$ cat config.mk
export PLATFORM = ihp-sg13g2
export DESIGN_NAME = sdp_ram_axis_reader
export DESIGN_NICKNAME = d
export VERILOG_FILES = /design/src/rtl/sdp_ram_axis_reader.sv
export SDC_FILE = /design/constraint.sdc
export NUM_CORES = 1
export LEC_CHECK = 0
export ABC_AREA = 1
export BUFFER_PORTS_ARGS = -buffer_cell sg13g2_buf_2
export CAP_MARGIN = 15
export CELL_PAD_IN_SITES_DETAIL_PLACEMENT = 1
export CELL_PAD_IN_SITES_GLOBAL_PLACEMENT = 1
export CORE_UTILIZATION = 40
export DETAILED_ROUTE_END_ITERATION = 8
export PLACE_DENSITY_LB_ADDON = 0.1
export SLEW_MARGIN = 40
export SYNTH_ARGS = -nofsm -noshare
export SYNTH_HDL_FRONTEND = slang
export SYNTH_SLANG_ARGS = --single-unit
$ cat constraint.sdc
create_clock -name clk -period 2.1 [get_ports clk]
set_input_delay 0.42 -clock clk [delete_from_list [all_inputs] [get_ports clk]]
set_output_delay 0.42 -clock clk [all_outputs]
set_load 0.02 [all_outputs]
$ cat src/rtl/sdp_ram_axis_reader.sv
// sdp_ram_axis_reader
//   Reader end of the simple dual-port LUTRAM. A burst command (base address,
//   length minus one) is accepted in IDLE; the module then walks the RAM's
//   asynchronous read port one address per cycle and streams the words out on
//   an AXI-Stream master, holding the output word stable under backpressure.
//
// Ports
//   clk            rising-edge clock
//   rst_n          asynchronous active-low reset
//   cmd_valid      burst command request
//   cmd_ready      high in IDLE; command taken on cmd_valid && cmd_ready
//   cmd_addr       first RAM address of the burst
//   cmd_len        burst length minus one (all ones = whole RAM)
//   rd_addr        RAM read address (combinational read)
//   rd_data        RAM read data for rd_addr, same cycle
//   m_axis_tdata   stream data
//   m_axis_tvalid  stream valid
//   m_axis_tready  stream ready
//   m_axis_tlast   high on the final word of a burst
//   busy           high whenever a burst is in progress

module sdp_ram_axis_reader #(
    parameter int DATA_WIDTH = 32,
    parameter int ADDR_WIDTH = 4
) (
    input  logic                  clk,
    input  logic                  rst_n,
    input  logic                  cmd_valid,
    output logic                  cmd_ready,
    input  logic [ADDR_WIDTH-1:0] cmd_addr,
    input  logic [ADDR_WIDTH-1:0] cmd_len,
    output logic [ADDR_WIDTH-1:0] rd_addr,
    input  logic [DATA_WIDTH-1:0] rd_data,
    output logic [DATA_WIDTH-1:0] m_axis_tdata,
    output logic                  m_axis_tvalid,
    input  logic                  m_axis_tready,
    output logic                  m_axis_tlast,
    output logic                  busy
);

    typedef enum logic [1:0] {
        IDLE  = 2'd0,
        RUN   = 2'd1,
        DRAIN = 2'd2
    } state_t;

    state_t state, state_next;

    logic [ADDR_WIDTH-1:0] rd_ptr;
    logic [ADDR_WIDTH-1:0] remaining;

    logic [DATA_WIDTH-1:0] tdata_p1;
    logic                  vld_p1;
    logic                  tlast_p1;

    logic cmd_fire;
    logic load;
    logic drain_done;

    // State register
    always_ff @(posedge clk or negedge rst_n) begin
        if (!rst_n) begin
            state <= IDLE;
        end else begin
            state <= state_next;
        end
    end

    // Next-state and control decode
    always_comb begin
        state_next = state;
        cmd_ready  = 1'b0;
        busy       = 1'b1;
        cmd_fire   = 1'b0;
        load       = 1'b0;
        drain_done = 1'b0;
        case (state)
            IDLE: begin
                cmd_ready = 1'b1;
                busy      = 1'b0;
                if (cmd_valid) begin
                    cmd_fire   = 1'b1;
                    state_next = RUN;
                end
            end
            RUN: begin
                // The output register can take a new word when it is empty
                // or its current word is being consumed this edge.
                if (!vld_p1 || m_axis_tready) begin
                    load = 1'b1;
                    if (remaining == '0) begin
                        state_next = DRAIN;
                    end
                end
            end
            DRAIN: begin
                if (vld_p1 && m_axis_tready) begin
                    drain_done = 1'b1;
                    state_next = IDLE;
                end
            end
            default: begin
                state_next = IDLE;
            end
        endcase
    end

    // Stage p0 -> p1: RAM read data captured into the stream output register
    always_ff @(posedge clk or negedge rst_n) begin
        if (!rst_n) begin
            rd_ptr    <= '0;
            remaining <= '0;
            tdata_p1  <= '0;
            vld_p1    <= 1'b0;
            tlast_p1  <= 1'b0;
        end else begin
            if (cmd_fire) begin
                rd_ptr    <= cmd_addr;
                remaining <= cmd_len;
            end
            if (load) begin
                tdata_p1  <= rd_data;
                vld_p1    <= 1'b1;
                tlast_p1  <= (remaining == '0);
                // Pointer wraps naturally at the top of the RAM.
                rd_ptr    <= rd_ptr + ADDR_WIDTH'(1);
                remaining <= remaining - ADDR_WIDTH'(1);
            end
            if (drain_done) begin
                vld_p1   <= 1'b0;
                tlast_p1 <= 1'b0;
            end
        end
    end

    assign rd_addr       = rd_ptr;
    assign m_axis_tdata  = tdata_p1;
    assign m_axis_tvalid = vld_p1;
    assign m_axis_tlast  = tlast_p1;

endmodule
==> After elaboration in Yosys (flattened, before gate mapping) <==
Cells that the tools add are included.
{ "op_classes": {"eq_ne": 6, "muxes": 21, "n_reduce_logical": 8, "n_addsub": 2} }
{ "ops": {"columns": ["operator", "n"], "rows": [
  ["4-bit 2-to-1 mux", 4],
  ["1-bit 2-to-1 mux", 12],
  ["2-bit 2-to-1 mux", 4],
  ["2-bit inequality test, second input constant", 4],
  ["2-bit one-hot mux with 3 select lines", 1],
  ["4-bit by 1-bit adder with 4-bit output, second input constant", 1],
  ["4-bit zero test", 1],
  ["4-bit AND reduction", 1],
  ["2-bit nonzero test", 2],
  ["4-bit by 1-bit subtractor with 4-bit output, second input constant", 1],
  ["2-bit by 1-bit equality test with 1-bit output, second input constant", 1],
  ["2-bit equality test, second input constant", 1],
  ["2-bit zero test", 1],
  ["1-bit logical AND", 1],
  ["1-bit zero test", 1],
  ["1-bit logical OR", 1]
]} }
{ "totals": {"out_inout_bits": 40, "wordCells": 43, "inputBits": 44, "reg_bits": 44} }

==> Depth between registers and ports, before layout <==
Gate-level depths: netlist (run 1).
{ "depth": {"word_depth": 6, "ltp_mapped": 7, "mapped_depth_nobuf": 7} }

==> Worst setup path after synthesis (run 1) <==
No wires, ideal clock.
{ "synth_timing": {"kind": "input -> register", "startpoint": "in m_axis_tready", "endpoint": "reg tdata_p1[10], in the netlist m_axis_tdata[10]", "required_ps": 1978, "n_path_buf": 2, "arrival_ps": 869, "setup_time_ps": 122, "path_slack_ps": 1109, "path_stages": 6, "cell_sequence": "inv_1 -> nand2_1 -> nand2_2 -> buf_8 -> buf_16 -> mux2_1"} }
{ "synth_via": {"elab_chain_cells": 3} }
{ "synth_lines": {"columns": ["item", "line_no", "rtl"], "rows": [
  ["start: declaration", "36", "input logic m_axis_tready,"],
  ["1-bit logical OR", "89", "if (!vld_p1 || m_axis_tready) begin"],
  ["1-bit 2-to-1 mux", "89", null],
  ["1-bit 2-to-1 mux", "77", "case (state)"],
  ["end signal: assignment", "122", "tdata_p1 <= rd_data;"],
  ["end: declaration", "52", "logic [DATA_WIDTH-1:0] tdata_p1;"]
]} }
No other way between the ends.
A chain may end at the register's enable or synchronous reset.

==> Final worst setup path (run 1) <==
{ "layout_timing": {"startpoint": "in m_axis_tready", "endpoint": "reg tdata_p1[21], in the netlist m_axis_tdata[21]"} }
Same word-level chain as after synthesis.

==> impl_metrics.tcl, run 1 <==
set metrics [dict create \
    yosysSeqAreaShare 0.614 \
    cpPeakStageDelay_ns 0.25 \
    slowest_stage "buf_1" \
    p_leak_nw 256 \
    place_ws_ns 0.630 \
    grt_pass1_wl_um 11300 \
    clk_path_buf_depth 2 \
    cts-htree-levels 3 \
    drtPass1Iterations 4 \
    drv_fanout 0 \
    crit_buf_inv 4 \
    synth-compound-area-share 0.0372 \
    layout-drive-gt1-share 0.378 \
    synth_xor_area_frac 0.00414 \
    drt_iter0_markers 52 \
    crit_start "m_axis_tready" \
    p_per_area_mw_per_mm2 795 \
    layout_min_cycle_time_ns 1.21 \
    fin_nets 304 \
    synth_cells 156 \
    synth_nets 200 \
    path_cells "buf_2 > inv_1 > nand2_1 > nand2_2 > buf_1 > buf_1 > mux2_1" \
    drc_errors 0 \
    outcome "finished, final reports clean" \
    worst_pin_slew_ns 0.241 \
    ir_drop_mv 4.23 \
    worstSetupPathType "primary input to register" \
    die_x_um 129 \
    post-cts-setup-buffers 0 \
    hp-start "m_axis_tlast$_DFFE_PN0P_" \
    coreArea_mm2 0.00845 \
    synth_comb_area_leader "multiplexers" \
    syn_area_per_cell_um2 22.5 \
    fin_setup_tns_ns 0 \
    clk_latency_ns 0.23 \
    cap_viol_max_count 0 \
    rsz0062_at_grt "no" \
    hold_class "register to register" \
    numCtsBuffers 9 \
    drtAntennaViolNets 0 \
    synth_top_area_frac 0.614 \
    synth-simple-area-share 0.109 \
    critPathMostFrequentCell "buf_1" \
    portBuffers 83 \
    diodes 0 \
    cts_hold_buf 0 \
    overflow 0 \
    clockRootBuffer "buf_4" \
    routed_wl_um 7620 \
    worst_slack_ns 0.887 \
    cts_tree "built" \
    place.gp.congestion 0.579 \
    cp-end-kind "register" \
    crit_arrival_ns 1.32 \
    die_y_um 129 \
    setup_violations 0 \
    r2r_start "m_axis_tvalid$_DFFE_PN0P_" \
    cp_max_fo 8 \
    cts.sinks 44 \
    synthMuxAreaShare 0.165 \
    maxSlewViolCount 0 \
    slew_headroom 0.904 \
    yosysUniqueCellTypes 19 \
    die_area_mm2 0.0166 \
    finalHoldViolations 0 \
    power_w 0.00346 \
    grtUsageTotal 0.0652 \
    vias_per_cell 5.55 \
    row_count 24 \
    wire_per_inst_um 29.1 \
    cts_resized 0 \
    critPathTopFamily "buffers and inverters" \
    cp_data_required_time_ns 2.21 \
    area_delta_synth_final_pct 24.1 \
    clkTransAtPathRegs_ns 0.04 \
    synth.area.top_cells "dfrbpq_1, mux2_1, nand2_1, buf_16, inv_1" \
    fmax_mhz 825 \
    n_fill_cell 578 \
    taps 0 \
    grt_max_degree 9 \
    fin_crit_sh 0.577 \
    fin_skew_ns 0.00361 \
    yosys.area.top_type "dfrbpq_1" \
    startpoint_type "primary input" \
    antenna_found_initial 0 \
    hpwlAfterDp_um 6260 \
    synth-seq-cells 44 \
    grt_pass1_vias 1605 \
    io_pins 84 \
    synth_warnings 1 \
    vias 1453 \
    fin_util 0.516 \
    initial_core_util 0.415 \
    syn_area_mm2 0.00351 \
]
## power breakdown
group | internal (W) | switching (W)
Sequential | 0.00170 | 0.000164
Combinational | 0.000593 | 0.000653
Clock | 0.000163 | 0.000188
Total | 0.00246 | 0.00101
## Yosys cell counts
cell / instances
mux2_1: 32
buf_16: 3
nor2_2: 4
nand2b_1: 2
dfrbpq_1: 44
buf_8: 1
inv_4: 1
nor2_1: 3
inv_1: 14
o21ai_1: 7
a22oi_1: 2
nor2b_1: 1
xnor2_1: 1
nand3_1: 6
a21oi_1: 5
nand3b_1: 1
nand2_1: 26
nand4_1: 1
nand2_2: 2
## metal layers
layer   share of wire  global-route usage  vias to the layer above  wire length [µm]
Metal2           0.59               0.177                      682              4500
Metal3           0.40              0.0942                       13              3080
Metal1              -                   -                      758                 -
Metal4         0.0056                   0                        0                43
Metal5              0                   0                        -                 0
## state kept, by name (all words and copies together) (netlist names)
signal	cells
state	2
remaining	4
m_axis_tdata	32
m_axis_tvalid	1
m_axis_tlast	1
rd_addr	4
## cell families (layout without fill, tap and decap cells)
family                 count (synthesis)  after routing
AND/OR/NAND/NOR                       46             46
buffers and inverters                 19            125
XOR/XNOR                               1              1
multiplexers                          32             32
AO/OA/AOI/OAI                         14             14
flip-flops                            44             44
## placed cells by master, fill, tap and decap left out
master and count:
a21oi_1 5, a22oi_1 2, buf_1 14, buf_2 83, buf_4 9, dfrbpq_1 44, inv_1 18, inv_4 1
mux2_1 32, nand2_1 26, nand2_2 2, nand2b_1 2, nand3_1 6, nand3b_1 1, nand4_1 1, nor2_1 3
nor2_2 4, nor2b_1 1, o21ai_1 7, xnor2_1 1
## worst reg2reg max path, stage by stage (launching register included)
cell and delay [ns]:
dfrbpq_1 0.24, nand2_1 0.09, nand2_2 0.08, buf_1 0.18, buf_1 0.26, mux2_1 0.22
## final cells by class
type / count / area, µm² / share of cell area
Clock buffer: 9 / 131 / 0.0300
Clock inverter: 4 / 21.8 / 0.00500
Inverter: 15 / 87.1 / 0.0200
Multi-Input combinational cell: 93 / 1110 / 0.254
Sequential cell: 44 / 2160 / 0.495
Timing Repair Buffer: 97 / 855 / 0.196
## final timing paths
| check | to | slack (ns) | cells past startpoint |
|---|---|---|---|
| setup / recovery | m_axis_tdata[21]$_DFFE_PN0P_ | 0.89 | 7 |
| hold / removal | m_axis_tlast$_DFFE_PN0P_ | 0.31 | 2 |
| setup reg to reg | m_axis_tdata[21]$_DFFE_PN0P_ | 0.92 | 5 |
| hold reg to reg | m_axis_tlast$_DFFE_PN0P_ | 0.31 | 2 |
| max in group asynchronous | m_axis_tlast$_DFFE_PN0P_ | 1.16 | 3 |
| min in group asynchronous | m_axis_tdata[19]$_DFFE_PN0P_ | 0.42 | 1 |
## stage by stage
step | hold WS [ns] | cells | area (µm²)
after floorplan | 0.280 | 156 | 3510
after global placement | 0.292 | 249 | 4200
after detailed placement | 0.304 | 249 | 4200
after CTS | 0.320 | 262 | 4360
after global routing | 0.335 | 262 | 4360
final | 0.311 | 262 | 4360
Power figures use the tool's default switching activity.
==> inputs of run 2 (changes only) <==
- CORE_UTILIZATION: 40 -> 39
- clock period: 2.1 -> 1.2 ns (I/O delays scaled with it)
==> run 2 against run 1 <==
Net effect:
- worst setup slack worse by 0.68 ns
- largest cell class unchanged
- final cell count is 1.5% higher
- worst hold slack worse by 0.12 ns
- clock skew is 0.0040 ns higher
- highest routed layer unchanged
- critical endpoint is now m_axis_tdata[23]$_DFFE_PN0P_
- routed wire length is 6.0% lower
- design area is 1.5% higher
- combinational power is 75% higher
==> impl_metrics.tcl, run 2 (synthesis gave the netlist of run 1 again) <==
set metrics [dict create \
    fin_setup_tns_ns 0 \
    dp.cells 253 \
    cts_tree "built" \
    wire_per_inst_um 26.9 \
    setup_violations 0 \
    routed_wl_um 7160 \
    die_area_mm2 0.0169 \
    cp-end-kind "register" \
    vias 1378 \
    taps 0 \
    reg2reg_setup_slack_ns 0.21 \
    die_x_um 130 \
    coreArea_mm2 0.00858 \
    layout_min_cycle_time_ns 0.993 \
    rsz0062_at_grt "no" \
    n_fill_cell 568 \
    io_pins 84 \
    fin_util 0.515 \
    die_y_um 130 \
    cts-htree-levels 3 \
    pwr-share-clk 0.100 \
    wl_metal3_um 3300 \
    hold_depth 3 \
    cts.sinks 44 \
    p_sw_w 0.00171 \
    drv_fanout 0 \
    fmax_mhz 1010 \
    cap_viol_max_count 0 \
    fin_nets 308 \
    wl_metal4_um 50 \
    drtAntennaViolNets 0 \
    clockRootBuffer "buf_4" \
    vias_per_cell 5.18 \
    cp_max_fo 7 \
    cp_data_required_time_ns 1.30 \
    drt_iter0_markers 34 \
    drc_errors 0 \
    seq_power_share 0.537 \
    worstSetupPathType "register to register" \
    grtUsageTotal 0.0610 \
    p_comb_frac 0.363 \
    startpoint_type "register" \
    fin_skew_ns 0.00758 \
    initial_core_util 0.409 \
    cts_hold_buf 0 \
    hold_class "primary input to register" \
    drtPass1Iterations 4 \
    grt_max_degree 9 \
    seq_area_mm2 0.00216 \
    r2r-end "m_axis_tdata[23]$_DFFE_PN0P_" \
    antenna_found_initial 0 \
    place.gp.congestion 0.543 \
    outcome "finished, final reports clean" \
    slew_headroom 0.915 \
    clk_path_buf_depth 2 \
    hp-start "cmd_len[2]" \
    largest_reg_flops 32 \
    maxSlewViolCount 0 \
    clk_latency_ns 0.23 \
    p_per_area_mw_per_mm2 1370 \
    worst_pin_slew_ns 0.213 \
    switching_share 0.282 \
    multi_input_area_mm2 0.00111 \
    clkTransAtPathRegs_ns 0.05 \
    final_cells 266 \
    portBuffers 83 \
    hold-path-endpoint "remaining[2]$_DFFE_PN0P_" \
    post-cts-setup-buffers 0 \
    cts_resized 0 \
    mostFrequentLayoutCell "buf_2" \
    internal-power_w 0.00434 \
    fin_crit_sh 0.828 \
    numCtsBuffers 9 \
    crit_arrival_ns 1.10 \
    reg2regPathDepth 6 \
    grt_pass1_vias 1629 \
    p_leak_nw 265 \
    diodes 0 \
    finalHoldViolations 0 \
    r2r_start "state[0]$_DFFE_PN0P_" \
    grt_pass1_wl_um 11200 \
    layout-drive-gt1-share 0.387 \
    row_count 24 \
    hpwlAfterDp_um 5940 \
    area_delta_synth_final_pct 26.0 \
    layout_common_cells "buf_2, dfrbpq_1, mux2_1" \
    wl_metal2_um 3810 \
    ir_drop_mv 8.96 \
    overflow 0 \
]
==> run 2: cell count changes in the layout (fill, tap and decap cells not counted) <==
cell | previous run | this run
buf_2 | 83 | 85
buf_8 | 0 | 2
==> run 2: how the worst max path moves through the flow <==
stage / startpoint / end / slack, ns / cells after the start
2_1_floorplan: m_axis_tvalid$_DFFE_PN0P_ / m_axis_tdata[10]$_DFFE_PN0P_ / 0.37 / 5
3_3_place_gp: m_axis_tready / m_axis_tdata[31]$_DFFE_PN0P_ / 0.18 / 6
3_5_place_dp: m_axis_tready / m_axis_tdata[23]$_DFFE_PN0P_ / 0.15 / 7
4_1_cts: state[0]$_DFFE_PN0P_ / m_axis_tdata[23]$_DFFE_PN0P_ / 0.18 / 6
5_1_grt: state[0]$_DFFE_PN0P_ / m_axis_tdata[23]$_DFFE_PN0P_ / 0.08 / 6
6_report: state[0]$_DFFE_PN0P_ / m_axis_tdata[23]$_DFFE_PN0P_ / 0.21 / 6
==> run 2: worst max-delay path: stages (launching register included) <==
cell and delay [ns]:
dfrbpq_1 0.24, inv_4 0.05, nor2_2 0.07, nand2_2 0.12
buf_2 0.13, buf_1 0.12, mux2_1 0.15
==> run 2: layout make-up <==
class                      count  area share
clock buffer                   9      0.0295
clock inverter                 4     0.00492
inverter                      15      0.0197
multi-input combinational     93       0.250
sequential                    44       0.487
timing repair buffer         101       0.208
==> run 2: power groups by stage <==
| stage | logic, W | registers [W] | clock network, W |
|---|---|---|---|
| after floorplan | 0.00128 | 0.00358 | 0 |
| after global placement | 0.00220 | 0.00329 | 0 |
| after detailed placement | 0.00224 | 0.00329 | 0 |
| after CTS | 0.00224 | 0.00327 | 0.000633 |
| after global routing | 0.00242 | 0.00333 | 0.000685 |
| final | 0.00219 | 0.00325 | 0.000604 |
==> run 2: per-stage QoR <==
stage / setup WS (ns) / instance area (µm²) / hold WS, ns / total power (W)
2_1_floorplan: 0.371 / 3510 / 0.280 / 0.00486
3_5_place_dp: 0.145 / 4270 / 0.299 / 0.00553
3_3_place_gp: 0.180 / 4270 / 0.294 / 0.00549
6_report: 0.207 / 4420 / 0.194 / 0.00604
4_1_cts: 0.181 / 4420 / 0.186 / 0.00614
5_1_grt: 0.0801 / 4420 / 0.184 / 0.00643
==> run 2: routing by layer <==
| metal | vias up | share of wire | track usage |
|---|---|---|---|
| Metal1 | 773 | - | - |
| Metal2 | 599 | 0.53 | 0.150 |
| Metal3 | 6 | 0.46 | 0.100 |
| Metal4 | 0 | 0.0070 | 0 |
| Metal5 | - | 0 | 0 |
